<file path="config.mk">
export PLATFORM = asap7
export DESIGN_NAME = data_mem_access_flat
export DESIGN_NICKNAME = d
export VERILOG_FILES = /design/src/rtl/data_mem_access_pkg.sv /design/src/rtl/data_mem_access_if.sv /design/src/rtl/data_mem_access_load_align.sv /design/src/rtl/data_mem_access.sv /design/src/flat_wrapper.sv
export SDC_FILE = /design/constraint.sdc
export NUM_CORES = 1
export LEC_CHECK = 0
export ABC_AREA = 1
export BUFFER_PORTS_ARGS = -buffer_cell BUFx3_ASAP7_75t_R
export CAP_MARGIN = 20
export CELL_PAD_IN_SITES_DETAIL_PLACEMENT = 0
export CELL_PAD_IN_SITES_GLOBAL_PLACEMENT = 1
export CORE_UTILIZATION = 40
export CORNER = TC
export DETAILED_ROUTE_END_ITERATION = 6
export PLACE_DENSITY_LB_ADDON = 0.1
export SLEW_MARGIN = 20
export SYNTH_ARGS = -nofsm -noshare
export SYNTH_HDL_FRONTEND = slang
export SYNTH_HIERARCHICAL = 1
export SYNTH_MINIMUM_KEEP_SIZE = 0
export SYNTH_SLANG_ARGS = --single-unit
</file>
<file path="constraint.sdc">
# times in ps, capacitances in fF
create_clock -name Clk -period 570 [get_ports Clk]
set_clock_uncertainty 10 [all_clocks]
set_input_delay 28.5 -clock Clk [delete_from_list [all_inputs] [get_ports Clk]]
set_output_delay 28.5 -clock Clk [all_outputs]
set_load 1 [all_outputs]
</file>
<file path="src/rtl/data_mem_access_pkg.sv">
// data_mem_access_pkg: shared size/lane encodings and FSM states for the MEM-stage data-memory controller.
package data_mem_access_pkg;
    localparam logic [1:0] SIZE_BYTE = 2'b00;
    localparam logic [1:0] SIZE_HALF = 2'b01;
    localparam logic [1:0] SIZE_WORD = 2'b10;

    localparam logic [3:0] BE_WORD = 4'b1111;
    localparam logic [3:0] BE_HI   = 4'b1100;
    localparam logic [3:0] BE_LO   = 4'b0011;
    localparam logic [3:0] BE_B0   = 4'b1000;

    typedef enum logic {ST_IDLE = 1'b0, ST_BUSY = 1'b1} state_t;

    // Size 11 decodes as word, so any size with bit 1 set needs a zero offset.
    function automatic logic misaligned(input logic [1:0] size, input logic [1:0] a);
        return (size == SIZE_HALF) ? a[0] : (size[1] && a != 2'b00);
    endfunction
endpackage

</file>
<file path="src/rtl/data_mem_access_if.sv">
// data_mem_access_if: request/acknowledge data-memory port; master = controller, slave = memory.
interface data_mem_access_if;
    logic        Dmem_Req;
    logic        Dmem_We;
    logic [31:0] Dmem_Addr;
    logic [3:0]  Dmem_Be;
    logic [31:0] Dmem_Wdata;
    logic        Dmem_Ack;
    logic [31:0] Dmem_Rdata;

    modport master(output Dmem_Req, Dmem_We, Dmem_Addr, Dmem_Be, Dmem_Wdata, input Dmem_Ack, Dmem_Rdata);
    modport slave(input Dmem_Req, Dmem_We, Dmem_Addr, Dmem_Be, Dmem_Wdata, output Dmem_Ack, Dmem_Rdata);
endinterface

</file>
<file path="src/rtl/data_mem_access_load_align.sv">
// dmem_load_align: picks the big-endian byte/half lane out of a read word and sign- or zero-extends it.
module dmem_load_align
    import data_mem_access_pkg::*;
(
    input  logic [31:0] rdata,
    input  logic [1:0]  size,
    input  logic        uns,
    input  logic [1:0]  a,
    output logic [31:0] data
);
    logic [7:0]  b;
    logic [15:0] h;

    // Offset 0 is the most significant byte, so shift right by 8*(3-a).
    always_comb begin
        b = 8'(rdata >> {~a, 3'b000});
        h = a[1] ? rdata[15:0] : rdata[31:16];
        data = (size == SIZE_BYTE) ? {{24{b[7] & ~uns}}, b}
             : (size == SIZE_HALF) ? {{16{h[15] & ~uns}}, h}
             : rdata;
    end
endmodule

</file>
<file path="src/rtl/data_mem_access.sv">
// data_mem_access: MEM-stage load/store controller; one req/ack transaction per access,
// pipeline stall while outstanding, aligned/extended load result registered for WB.
module data_mem_access
    import data_mem_access_pkg::*;
#(
    parameter int TIMEOUT_CYCLES = 64
) (
    input  logic        Clk,
    input  logic        Reset_n,
    input  logic        MemRead_MEM,
    input  logic        MemWrite_MEM,
    input  logic [1:0]  Mem_Size_MEM,
    input  logic        Mem_Unsigned_MEM,
    input  logic [31:0] ALU_Result_MEM,
    input  logic [31:0] Write_Data_MUX_MEM,
    data_mem_access_if.master dmem,
    output logic        Stall_MEM,
    output logic [31:0] Read_Data_WB,
    output logic        Load_Valid_WB,
    output logic        Misaligned_Exc,
    output logic        Bus_Err
);
    localparam logic [7:0] CNT_LAST = 8'(TIMEOUT_CYCLES - 1);

    state_t      state, state_nxt;
    logic [7:0]  cnt;
    logic [1:0]  sz_q, a_q;
    logic        uns_q;
    logic [1:0]  a;
    logic        access, mis, start, done, tmo;
    logic [3:0]  be;
    logic [31:0] wdata, load_data;

    always_comb begin
        a = ALU_Result_MEM[1:0];
        access = MemRead_MEM | MemWrite_MEM;
        mis = misaligned(Mem_Size_MEM, a);
        start = state == ST_IDLE && access && !mis;
        done = state == ST_BUSY && dmem.Dmem_Ack;
        tmo = cnt == CNT_LAST;
        be = (Mem_Size_MEM == SIZE_BYTE) ? BE_B0 >> a
           : (Mem_Size_MEM == SIZE_HALF) ? (a[1] ? BE_LO : BE_HI)
           : BE_WORD;
        wdata = (Mem_Size_MEM == SIZE_BYTE) ? {4{Write_Data_MUX_MEM[7:0]}}
              : (Mem_Size_MEM == SIZE_HALF) ? {2{Write_Data_MUX_MEM[15:0]}}
              : Write_Data_MUX_MEM;
    end

    always_ff @(posedge Clk or negedge Reset_n) begin
        if (!Reset_n) state <= ST_IDLE;
        else state <= state_nxt;
    end

    always_comb begin
        state_nxt = (state == ST_IDLE) ? (start ? ST_BUSY : ST_IDLE)
                  : ((dmem.Dmem_Ack || tmo) ? ST_IDLE : ST_BUSY);
    end

    // Stall is forced low while in reset even if the MEM inputs show an access.
    always_comb begin
        dmem.Dmem_Req = state == ST_BUSY;
        Stall_MEM = Reset_n && (start || (state == ST_BUSY && !dmem.Dmem_Ack && !tmo));
    end

    dmem_load_align u_align (
        .rdata(dmem.Dmem_Rdata),
        .size (sz_q),
        .uns  (uns_q),
        .a    (a_q),
        .data (load_data)
    );

    always_ff @(posedge Clk or negedge Reset_n) begin
        if (!Reset_n) begin
            cnt <= '0;
            sz_q <= '0;
            a_q <= '0;
            uns_q <= 1'b0;
            dmem.Dmem_We <= 1'b0;
            dmem.Dmem_Addr <= '0;
            dmem.Dmem_Be <= '0;
            dmem.Dmem_Wdata <= '0;
            Read_Data_WB <= '0;
            Load_Valid_WB <= 1'b0;
            Misaligned_Exc <= 1'b0;
            Bus_Err <= 1'b0;
        end else begin
            cnt <= (state == ST_BUSY) ? cnt + 8'd1 : 8'd0;
            Load_Valid_WB <= done && !dmem.Dmem_We;
            Bus_Err <= state == ST_BUSY && !dmem.Dmem_Ack && tmo;
            Misaligned_Exc <= state == ST_IDLE && access && mis;
            if (start) begin
                sz_q <= Mem_Size_MEM;
                a_q <= a;
                uns_q <= Mem_Unsigned_MEM;
                dmem.Dmem_We <= MemWrite_MEM && !MemRead_MEM;
                dmem.Dmem_Addr <= {ALU_Result_MEM[31:2], 2'b00};
                dmem.Dmem_Be <= be;
                dmem.Dmem_Wdata <= wdata;
            end
            if (done && !dmem.Dmem_We) Read_Data_WB <= load_data;
            else if (state == ST_BUSY && !dmem.Dmem_Ack && tmo) Read_Data_WB <= '0;
        end
    end
endmodule
</file>
<file path="src/flat_wrapper.sv">
// flat-port wrapper written by rule: the top's interface ports become plain ports
module data_mem_access_flat import data_mem_access_pkg::*;
#(
    parameter int TIMEOUT_CYCLES = 64
)
  (Clk, Reset_n, MemRead_MEM, MemWrite_MEM, Mem_Size_MEM, Mem_Unsigned_MEM, ALU_Result_MEM, Write_Data_MUX_MEM, Stall_MEM, Read_Data_WB, Load_Valid_WB, Misaligned_Exc, Bus_Err, dmem_Dmem_Req, dmem_Dmem_We, dmem_Dmem_Addr, dmem_Dmem_Be, dmem_Dmem_Wdata, dmem_Dmem_Ack, dmem_Dmem_Rdata);
  data_mem_access_if dmem_i ();
  input  logic Clk;
  input  logic Reset_n;
  input  logic MemRead_MEM;
  input  logic MemWrite_MEM;
  input  logic [1:0] Mem_Size_MEM;
  input  logic Mem_Unsigned_MEM;
  input  logic [31:0] ALU_Result_MEM;
  input  logic [31:0] Write_Data_MUX_MEM;
  output logic Stall_MEM;
  output logic [31:0] Read_Data_WB;
  output logic Load_Valid_WB;
  output logic Misaligned_Exc;
  output logic Bus_Err;
  output wire logic [$bits(dmem_i.Dmem_Req)-1:0] dmem_Dmem_Req;
  output wire logic [$bits(dmem_i.Dmem_We)-1:0] dmem_Dmem_We;
  output wire logic [$bits(dmem_i.Dmem_Addr)-1:0] dmem_Dmem_Addr;
  output wire logic [$bits(dmem_i.Dmem_Be)-1:0] dmem_Dmem_Be;
  output wire logic [$bits(dmem_i.Dmem_Wdata)-1:0] dmem_Dmem_Wdata;
  input wire logic [$bits(dmem_i.Dmem_Ack)-1:0] dmem_Dmem_Ack;
  input wire logic [$bits(dmem_i.Dmem_Rdata)-1:0] dmem_Dmem_Rdata;
  assign dmem_Dmem_Req = dmem_i.Dmem_Req;
  assign dmem_Dmem_We = dmem_i.Dmem_We;
  assign dmem_Dmem_Addr = dmem_i.Dmem_Addr;
  assign dmem_Dmem_Be = dmem_i.Dmem_Be;
  assign dmem_Dmem_Wdata = dmem_i.Dmem_Wdata;
  assign dmem_i.Dmem_Ack = dmem_Dmem_Ack;
  assign dmem_i.Dmem_Rdata = dmem_Dmem_Rdata;
  data_mem_access #(.TIMEOUT_CYCLES(TIMEOUT_CYCLES)) u_core (.Clk(Clk), .Reset_n(Reset_n), .MemRead_MEM(MemRead_MEM), .MemWrite_MEM(MemWrite_MEM), .Mem_Size_MEM(Mem_Size_MEM), .Mem_Unsigned_MEM(Mem_Unsigned_MEM), .ALU_Result_MEM(ALU_Result_MEM), .Write_Data_MUX_MEM(Write_Data_MUX_MEM), .dmem(dmem_i), .Stall_MEM(Stall_MEM), .Read_Data_WB(Read_Data_WB), .Load_Valid_WB(Load_Valid_WB), .Misaligned_Exc(Misaligned_Exc), .Bus_Err(Bus_Err));
endmodule
</file>
Word level (Yosys, flattened, before mapping)
Index checks and enable logic that the tools add are counted.
- equality and inequality tests: 3
- divide/modulo/power cells: 0
- magnitude comparators: 0
- add/subtract/negate cells: 1
- bitwise gates (word level): 6
- muxes and demuxes: 15
- reductions and logical operators: 22
- multipliers: 0
- shifts and indexed selects: 2
- operators by type and width (operator ; number):
    32-bit two-way mux ; 6
    32-bit by 5-bit right shift with 8-bit output ; 1
    16-bit two-way mux ; 1
    4-bit two-way mux ; 3
    1-bit logical AND ; 11
    8-bit by 1-bit adder with 8-bit output, second input constant ; 1
    8-bit by 6-bit equality test with 1-bit output, second input constant ; 1
    8-bit two-way mux ; 1
    1-bit logical NOT ; 5
    2-bit by 1-bit equality test with 1-bit output, second input constant ; 2
    2-bit logical NOT ; 2
    1-bit two-way mux ; 4
    2-bit nonzero test ; 2
    4-bit by 2-bit right shift with 4-bit output, first input constant ; 1
    1-bit AND ; 2
    1-bit logical OR ; 2
    1-bit inverter ; 2
    2-bit inverter ; 1
    1-bit bitwise OR ; 1
- input bits: 104
- bits in latches: 0
- ROM bits: 0
- memories kept: 0
- memory bits (writable): 0
- output and inout port bits: 106
- logic and storage cells: 62
- flip-flop bits (word level): 116

Depth between registers and ports, before layout
Gate-level depths: netlist of the first run.
- word-level depth: 7
- gate-level depth with buffers: 10
- mapped depth without buffers: 8

Modules after synthesis
The synthesis of the first run kept the hierarchy.
- by module, submodules not included (module ; cells each ; times used ; area each (um^2) ; seq. area each (um^2)):
    data_mem_access ; 616 ; 1 ; 86.722 ; 43.973
    dmem_load_align ; 210 ; 1 ; 20.879 ; 0.000

Least setup slack after synthesis of the first run
Ideal clock, no wire load.
- path kind: register -> register
- start point: register u_core.a_q[1]
- end point: register u_core.Read_Data_WB[21]
- setup time: 26.9 ps
- period minus slack after synthesis: 273.3 ps
- path buffers: 2
- path slack: 296.7 ps
- stages on the path, launching flop included: 10
- arrival: 236.3 ps
- required time: 533.1 ps
- cell sequence: DFFASRHQNx1 -> INVx1 -> BUFx6f -> NAND2x2 -> AOI21x1 -> BUFx4f -> AOI21x1 -> OAI21x1 -> NAND2x1 -> OAI21x1
- cells in the longest elaborated chain, start to end: 5
- elaborated cells between the ends (all ways): 8
- those cells by class: 1 x shift; 4 x mux; 3 x bitwise
- ends and longest elaborated chain (item ; RTL line ; source):
    start, declared ; data_mem_access.sv:27 ; logic [1:0] sz_q, a_q;
    start signal, assigned ; data_mem_access.sv:77 ; a_q <= '0;
    start signal, assigned ; data_mem_access.sv:94 ; a_q <= a;
    2-bit inverter or 16-bit two-way mux (tied branches) ; data_mem_access_load_align.sv:16, data_mem_access_load_align.sv:17 ;
    32-bit by 5-bit right shift with 8-bit output or 1-bit AND (tied branches) ; data_mem_access_load_align.sv:16, data_mem_access_load_align.sv:19 ;
    1-bit AND or 32-bit two-way mux (tied branches) ; data_mem_access_load_align.sv:18, data_mem_access_load_align.sv:19 ;
    32-bit two-way mux (*) ; data_mem_access_load_align.sv:18 ; data = (size == SIZE_BYTE) ? {{24{b[7] & ~uns}}, b}
    via u_core.load_data[21] ; data_mem_access.sv:32 ; logic [31:0] wdata, load_data;
    32-bit two-way mux (*) ; data_mem_access.sv:101 ; if (done && !dmem.Dmem_We) Read_Data_WB <= load_data;
    end signal, assigned ; data_mem_access.sv:101 ;
    end, declared ; data_mem_access.sv:18 ; output logic [31:0] Read_Data_WB,
The timed path passes the listed nets; every way through them passes the cells marked *.
A chain may end at the register's enable or synchronous reset.

Worst setup path after layout of the first run
- start point: register u_core.sz_q[1]
- end point: register u_core.Read_Data_WB[6]
- cells in the longest elaborated chain, start to end: 4
- elaborated cells between the ends (all ways): 5
- those cells by class: 1 x eq/ne; 3 x mux; 1 x reduce/logical
- ends and longest elaborated chain (item ; RTL line ; source):
    start, declared ; data_mem_access.sv:27 ;
    start signal, assigned ; data_mem_access.sv:93 ; sz_q <= Mem_Size_MEM;
    2-bit by 1-bit equality test with 1-bit output ; data_mem_access_load_align.sv:19 ; : (size == SIZE_HALF) ? {{16{h[15] & ~uns}}, h}
    32-bit two-way mux ; data_mem_access_load_align.sv:19 ;
    32-bit two-way mux (*) ; data_mem_access_load_align.sv:18 ;
    via u_core.load_data[6] ; data_mem_access.sv:32 ;
    32-bit two-way mux (*) ; data_mem_access.sv:101 ;
Marks and branches as above.

==> impl_metrics.toml, run 1 <==
[final_layout]
drive_gt1_share_pct = 40.1
n_antenna_cell = 0
final_cell_mix = "BUFx2, BUFx3, INVx1"
ff_latch_area_um2 = 44.0
multi_input_area_um2 = 49.1
syn_to_final_growth_pct = 44.5
final_cell_area_um2 = 155
layout_commonest_cell = "BUFx2"
n_fill_cell = 1592
nets = 1516

[worst_setup_path]
worst_ep_arrival_time_ps = 535
crit_type = "flop to flop"
crit_fanout = 22
worstSetupStartpointType = "flop"
end_kind = "flop"
reg2reg_slack_ps = 84
required_ps = 620

[power]
pwr-share-seq_pct = 30.3
peakVddDrop_uv = 2810
pwr-share-comb_pct = 46.8
switching_share_pct = 38.7
leakagePower_nw = 112
p_per_area_nw_per_um2 = 7450
pwr-share-clk_pct = 23.0
internal_power_w = 0.000709
power.switching_w = 0.000449

[route]
wl_per_cell_um = 1.64
ant_nets = 0
wl_mm = 2.53
drt-pass1-iter-count = 2
drtIter0Drc = 129
avgViaCountPerCell = 5.68
num_vias = 8771
drc = 0

[synth]
synth_simple_gate_area_share_pct = 19.7
synth-compound-area-share_pct = 25.7
ys_ff_latch = 116
synth_area_um2 = 108
yosysSeqAreaShare_pct = 40.9
synth_fa_ha_area_share_pct = 0
synth-warning-count = 34
synth_comb_area_leader = "compound AO/OA/AOI/OAI gates"
postSynthCellCount = 826
ys.flop_type = "DFFASRHQNx1"
synth.avg_cell_area_um2 = 0.130
async_flop_share_pct = 100
synth-xor-area-share_pct = 0.298
synth_cell_types = 32

[clocking]
clockBufferDepth = 2
cts_buffers = 17
cts_num_sinks = 116
htreeDepth = 4
postCtsSetupRepairBufs = 0
cts.clk_slew.worst_paths_ps = 16
root_buffer = "BUFx4"
cts_tree = "built"
clk_latency_ps = 84

[status]
outcome = "complete, no violations"

[sta]
hold_viol = 0
rsz0062_at_grt = "false"
finalCritPeriodShare_pct = 85.2
maxSlewViolCount = 0
fmax_mhz = 2060
tns_ps = 0
finalSetupViolations = 0
period_needed_ps = 486
slew_headroom_pct = 32.5
hold_slack_ps = 1.01
worstMarginPinSlew_ps = 216

[place]
gp_congestion = 0.542
place_area_um2 = 130
hpwlAfterDp_mm = 1.76
io_buffers = 207

[floorplan]
die_area_um2 = 339
fp.dieW_um = 18.4
dieHeight_um = 18.4
rows = 60
core-area_um2 = 265
initial_core_util_pct = 40.6
ios = 210

[global_routing]
grt_overflow = 0
grt_pass1_vias = 8583
grt_pass1_wl_mm = 4.10
grt_use_total_pct = 9.24
grt_max_degree = 89

[hold_path]
hp-class = "primary input to flop"

[run]
drv_cap = 0
[stage by stage]
step                utilization, %  setup slack (ps)  total power, W  instances
floorplan                        -               297        0.000696        942
global placement              48.9               111        0.000843       1230
detailed placement            48.9               104        0.000844       1230
CTS                           57.8               101         0.00116       1514
global route                  58.7              57.6         0.00121       1544
finish                        58.7              84.3         0.00116       1544
[registers in the layout, summed over array words and instances (netlist names), 2 cells and up]
register / cells
u_core/dmem.Dmem_Wdata: 32
u_core/cnt: 8
u_core/a_q: 2
u_core/dmem.Dmem_Addr: 30
u_core/dmem.Dmem_Be: 4
u_core/sz_q: 2
u_core/Read_Data_WB: 32
[cell families after synthesis]
logic type / after synthesis
flip-flops: 116
XOR/XNOR: 2
AO/OA/AOI/OAI: 232
AND/OR/NAND/NOR: 234
buffers and inverters: 240
other: 2
[power groups by stage]
stage / registers (W) / logic (W) / clock network, W
after floorplan: 0.000349 / 0.000347 / 0
after global placement: 0.000355 / 0.000488 / 0
after detailed placement: 0.000356 / 0.000488 / 0
after CTS: 0.000351 / 0.000540 / 0.000269
after global routing: 0.000355 / 0.000574 / 0.000277
final: 0.000350 / 0.000542 / 0.000266
[metal layers]
metal	vias to the layer above	routed length, um	global-route usage [%]
M1	3578	-	-
M2	4691	970	20.1
M3	378	1270	19.0
M4	124	180	3.31
M5	0	105	2.79
M6	0	0	0
M7	-	0	0
[critical path, cell delays in order, from the launching register on]
cell         delay (ps)
DFFASRHQNx1          55
INVx1                72
NOR2x1              108
INVx1               121
OAI21x1              31
NAND2x1              17
BUFx2                21
NAND2x1              11
OAI21x1              12
[worst paths after layout]
path                                                      from                                endpoint  cells after the start
min in group asynchronous                              Reset_n                 u_core/cnt[2]$_DFF_PN0_                      4
hold reg to reg            u_core/Read_Data_WB[30]$_DFFE_PN0P_     u_core/Read_Data_WB[30]$_DFFE_PN0P_                      1
hold / removal                              dmem_Dmem_Rdata[2]      u_core/Read_Data_WB[2]$_DFFE_PN0P_                      7
setup reg to reg                    u_core/sz_q[1]$_DFFE_PN0P_      u_core/Read_Data_WB[6]$_DFFE_PN0P_                      8
setup / recovery                    u_core/sz_q[1]$_DFFE_PN0P_      u_core/Read_Data_WB[6]$_DFFE_PN0P_                      8
max in group asynchronous                              Reset_n  u_core/dmem.Dmem_Wdata[26]$_DFFE_PN0P_                      4
[cell usage after synthesis (all sizes together) (2+ instances only)]
cell type	count	share of area, %
INV	189	7.8
OAI21	156	17
NAND2	151	12
DFFASRHQN	116	41
BUF	51	5.6
AOI21	46	5.0
NOR2	35	3.0
AND3	20	1.6
AND2	19	1.5
AOI211	12	2.0
OA21	8	0.76
NOR3	5	0.75
AO21	4	0.33
AO22	4	0.49
NAND3	2	0.30
[layout make-up]
class,count,share of cell area [%]
inverter,189,5.43
timing repair buffer,502,25.7
clock buffer,19,2.43
multi-input combinational,468,31.6
tap,120,2.25
clock inverter,12,1.01
sequential,116,28.3
tie,118,3.32
[what timing repair did]
| item | CTS | global route |
|---|---|---|
| resized for setup | 0 | 0 |
| hold buffers | 253 | 30 |
| endpoints found under the hold margin | 134 | 33 |
(Power assumes the default switching activity.)
==> inputs of run 2 (changes only) <==
CORE_ASPECT_RATIO = 0.8   (was not set)
==> run 2 against run 1 <==
The flow now finishes with violations (negative hold slack). Critical endpoint is now Stall_MEM. Sequential share of layout area is 0.13 points lower. Final cell count down 0.32%. Fmax is 10% higher. Clock-buffer cell count grew 1. Total power is 1.5% higher. Clock power up 3%. Largest power group unchanged. Combinational power grew 2%. Flip-flop and latch count unchanged. Setup slack gained 44 ps.
==> impl_metrics.toml, run 2 (synthesized netlist as in run 1, its figures left out) <==
[final_layout]
top_regs = "u_core/Read_Data_WB x32, u_core/dmem.Dmem_Wdata x32, u_core/dmem.Dmem_Addr x30"
n_fill_cell = 1558
fin_util_pct = 58.5
final_cell_mix = "BUFx2, BUFx3, INVx1"
layout_commonest_cell = "BUFx2"
syn_to_final_growth_pct = 45.2
multi_input_area_um2 = 49.1
n_antenna_cell = 0
drive_gt1_share_pct = 40.4
nets = 1523
ff_latch_area_um2 = 44.0

[clocking]
cts_tree = "built"
root_buffer = "BUFx4"
clockBufferDepth = 2
cts_resized = 0
cts_buffers = 17
postCtsSetupRepairBufs = 0
cts_num_sinks = 116
cts.clk_slew.worst_paths_ps = 16
htreeDepth = 4
clk_latency_ps = 84

[status]
outcome = "complete, but fails checks"
violations = "negative hold slack"

[worst_setup_path]
crit_type = "flop to primary output"
critPathTopFamily = "flip-flops"
required_ps = 532
crit_fanout = 32
worst_ep_arrival_time_ps = 403
slowest_stage = "DFFASRHQNx1"
worstSetupStartpointType = "flop"
critical-path-max-stage-delay_ps = 100
cp_cell_sequence = "OAI21x1 -> OR2x2 -> BUFx6f -> AOI21x1 -> BUFx3"
end_kind = "primary output"
cp.buffers_inverters = 2

[power]
leakagePower_nw = 114
peakVddDrop_uv = 2170
p_per_area_nw_per_um2 = 7520

[sta]
finalCritPeriodShare_pct = 77.5
hold_viol = 2
maxSlewViolCount = 0
tns_ps = 0
worstMarginPinSlew_ps = 243
slew_headroom_pct = 24.1
rsz0062_at_grt = "false"
fmax_mhz = 2260
period_needed_ps = 442
hold_slack_ps = -0.360
finalSetupViolations = 0

[route]
wl_mm = 2.62
wl_per_cell_um = 1.70
drc = 0
drtIter0Drc = 143
num_vias = 8954
ant_nets = 0
avgViaCountPerCell = 5.82
drt-pass1-iter-count = 4

[floorplan]
initial_core_util_pct = 40.3
rows = 54
die_area_um2 = 339
dieHeight_um = 16.7
core-area_um2 = 267
ios = 210
fp.dieW_um = 20.3

[global_routing]
grt_overflow = 0
grt_pass1_wl_mm = 4.19
grt_max_degree = 53
grt_use_total_pct = 9.58
grt_pass1_vias = 8487

[place]
gp_congestion = 0.526
hpwlAfterDp_mm = 1.82
io_buffers = 207

[hold_path]
hp-class = "primary input to asynchronous set/reset pin"

[run]
drv_cap = 0
[run 2: cell count changes in the layout (fill, tap and decap cells not counted), sizes merged]
cell and change:
BUF +8, INV -2, CKINVDC +1
[run 2: routing by layer]
| layer | wire length, um | GRT usage (%) | up-vias |
|---|---|---|---|
| M7 | 0 | 0 | - |
| M1 | - | - | 3592 |
| M6 | 0 | 0 | 0 |
| M5 | 94 | 2.37 | 0 |
| M3 | 1170 | 17.5 | 471 |
| M2 | 1120 | 23.8 | 4775 |
| M4 | 233 | 3.48 | 116 |
[run 2: layout make-up]
cell class	count	share of cell area (%)
inverters	189	5.40
multi-input cells	468	31.4
clock inverters	11	1.10
clock buffers	20	2.53
flip-flops and latches	116	28.2
well taps	108	2.02
tie cells	118	3.30
repair buffers	509	26.1
[run 2: final timing paths]
path	from	endpoint	slack, ps	depth (start not counted)
min reg2reg	u_core/Read_Data_WB[12]$_DFFE_PN0P_	u_core/Read_Data_WB[12]$_DFFE_PN0P_	46	1
max	u_core/dmem.Dmem_Req$_DFF_PN0_	Stall_MEM	128	5
max in group asynchronous	Reset_n	u_core/dmem.Dmem_Addr[25]$_DFFE_PN0P_	483	4
min	Reset_n	u_core/Read_Data_WB[1]$_DFFE_PN0P_	-0.4	4
min in group Clk	dmem_Dmem_Rdata[6]	u_core/Read_Data_WB[6]$_DFFE_PN0P_	1	7
max reg2reg	u_core/sz_q[1]$_DFFE_PN0P_	u_core/Read_Data_WB[1]$_DFFE_PN0P_	182	9
[run 2: worst register-to-register path, stage by stage, from the launching register on]
cell and delay [ps]:
DFFASRHQNx1 55, INVx1 10, BUFx3 34, NOR2x1 114, AND3x1 70, OAI21x1 13
NAND2x1 16, BUFx2 20, NAND2x1 11, OAI21x1 13
[run 2: report_power, final]
group / internal, W / switching (W)
Clock: 0.000154 / 0.000119
Combinational: 0.000256 / 0.000295
Sequential: 0.000311 / 0.0000408
Total: 0.000721 / 0.000454
[run 2: per-stage QoR]
step                cells  area, um^2  setup WS, ps  hold WS (ps)  total power [W]
floorplan             942         113           297         -2.66         0.000696
global placement     1220         129           201          29.5         0.000846
detailed placement   1222         130           199          29.8         0.000851
CTS                  1505         154           130         -19.7          0.00117
global route         1539         156           114         0.342          0.00122
finish               1539         156           128        -0.360          0.00118
[run 2: timing repair]
action | CTS | global route
hold buffers | 252 | 33
hold endpoints to repair | 128 | 32
endpoints found under the setup margin | 0 | 0
==> inputs of run 3 (changes only) <==
CORE_UTILIZATION = 39   (was 40)
clock period = 365 ps   (was 570 ps; I/O delays follow)
==> run 3 against run 2 <==
The run now ends clean. Core utilization is 0.93 points higher. Global-route usage is 0.15 points lower. Final cell count is 3.9% higher. Total power is 58% higher.
==> impl_metrics.toml, run 3 (synthesized netlist as in run 1, its figures left out) <==
[sta]
finalSetupViolations = 0
hold_slack_ps = 1.95
fmax_mhz = 3030
maxSlewViolCount = 0
rsz0062_at_grt = "false"
finalCritPeriodShare_pct = 90.3
worstMarginPinSlew_ps = 158
period_needed_ps = 330
tns_ps = 0
hold_viol = 0
slew_headroom_pct = 50.5
layout_setup_ws_ps = 35.3

[clocking]
cts_num_sinks = 116
cts.clk_slew.worst_paths_ps = 15
cts_tree = "built"
clk_latency_ps = 86
root_buffer = "BUFx4"
cts_buffers = 17
htreeDepth = 4
clockBufferDepth = 2

[route]
drc = 0
wl_mm = 2.69
avgViaCountPerCell = 5.72
drt-pass1-iter-count = 3
wl_per_cell_um = 1.68
drtIter0Drc = 134
ant_nets = 0
num_vias = 9142

[global_routing]
grt_max_degree = 73
grt_overflow = 0
grt_pass1_wl_mm = 4.19
grt_use_total_pct = 9.43
grt_pass1_vias = 8464

[run]
drv_cap = 0

[floorplan]
die_area_um2 = 347
core-area_um2 = 270
dieHeight_um = 16.9
ios = 210
initial_core_util_pct = 39.8
fp.dieW_um = 20.6
rows = 54

[hold_path]
min_from = "ALU_Result_MEM[0]"
hp-class = "primary input to flop"
min_delay_worst_endpoint = "u_core/dmem.Dmem_Be[1]$_DFFE_PN0P_"
hold_depth = 6

[power]
pwr-share-clk_pct = 23.0
leakagePower_nw = 118
p_per_area_nw_per_um2 = 11600
pwr-share-seq_pct = 29.5
peakVddDrop_uv = 3300
p_total_w = 0.00186
internal_power_w = 0.00114
power.switching_w = 0.000714
switching_share_pct = 38.4
pwr-share-comb_pct = 47.6

[worst_setup_path]
worst_ep_arrival_time_ps = 383
worstSetupStartpointType = "flop"
required_ps = 418
crit_fanout = 22
r2r-end = "u_core/Read_Data_WB[2]$_DFFE_PN0P_"
r2r_start = "u_core/a_q[0]$_DFFE_PN0P_"
end_kind = "flop"
r2r_cells = 10
reg2reg_slack_ps = 35
crit_type = "flop to flop"

[place]
dp_slack_ps = 60.2
io_buffers = 207
gp_congestion = 0.534
hpwlAfterDp_mm = 1.82

[final_layout]
nets = 1583
layout_commonest_cell = "BUFx2"
fin_util_pct = 59.5
multi_input_area_um2 = 49.1
top_regs = "u_core/Read_Data_WB x32, u_core/dmem.Dmem_Wdata x32, u_core/dmem.Dmem_Addr x30"
n_fill_cell = 1493
n_antenna_cell = 0
drive_gt1_share_pct = 42.8
syn_to_final_growth_pct = 49.2
final_cell_mix = "BUFx2, BUFx3, INVx1"
ff_latch_area_um2 = 44.0

[status]
outcome = "complete, no violations"
==> run 3: cell types whose count changed in the layout (fill, tap and decap cells not counted), sizes merged <==
cell / change
BUF: +60
CKINVDC: -1
INV: +1
==> run 3: worst max-delay path, stage by stage, from the launching register on <==
cell and delay (ps):
DFFASRHQNx1 56, INVx1 39, BUFx3 59, NOR2x1 27, AOI211x1 17, BUFx2 23
OAI21x1 10, NAND2x1 16, BUFx2 20, NAND2x1 11, OAI21x1 11
==> run 3: cell type report <==
| cell class | count | area share, % |
|---|---|---|
| tie cells | 118 | 3.21 |
| clock buffers | 20 | 2.48 |
| well taps | 108 | 1.96 |
| repair buffers | 569 | 28.2 |
| flip-flops and latches | 116 | 27.4 |
| multi-input cells | 468 | 30.6 |
| clock inverters | 11 | 0.953 |
| inverters | 189 | 5.26 |
==> run 3: power by group through the flow <==
stage	clock (W)	combinational [W]	sequential, W
finish	0.000427	0.000885	0.000547
global route	0.000447	0.000936	0.000554
CTS	0.000433	0.000864	0.000548
detailed placement	0	0.000772	0.000556
global placement	0	0.000771	0.000556
floorplan	0	0.000542	0.000545
==> run 3: worst max-delay path by stage <==
stage / from / end / slack, ps / cells after the start
4_1_cts: u_core/dmem.Dmem_Req$_DFF_PN0_ / Stall_MEM / 39 / 5
3_5_place_dp: u_core/a_q[1]$_DFFE_PN0P_ / u_core/Read_Data_WB[3]$_DFFE_PN0P_ / 60 / 7
2_1_floorplan: u_core/a_q[1]$_DFFE_PN0P_ / u_core/Read_Data_WB[21]$_DFFE_PN0P_ / 92 / 9
3_3_place_gp: u_core/a_q[1]$_DFFE_PN0P_ / u_core/Read_Data_WB[3]$_DFFE_PN0P_ / 63 / 7
6_report: u_core/a_q[0]$_DFFE_PN0P_ / u_core/Read_Data_WB[2]$_DFFE_PN0P_ / 35 / 10
5_1_grt: u_core/cnt[4]$_DFF_PN0_ / Stall_MEM / 25 / 7
==> run 3: through the flow <==
step,instances,area (um^2)
finish,1599,161
global placement,1224,130
detailed placement,1224,130
CTS,1508,154
floorplan,942,113
global route,1599,161
==> run 3: what timing repair did <==
item,in CTS,in global routing
gates resized for setup,0,0
setup buffers,1,0
hold endpoints to repair,223,170
hold buffers,252,91
setup endpoints to repair,1,0
==> run 3: per-layer routing <==
metal	wire [um]	global-route usage, %
M7	0	0
M6	0	0
M2	1140	23.5
M5	101	2.79
M4	240	3.38
M3	1200	16.8
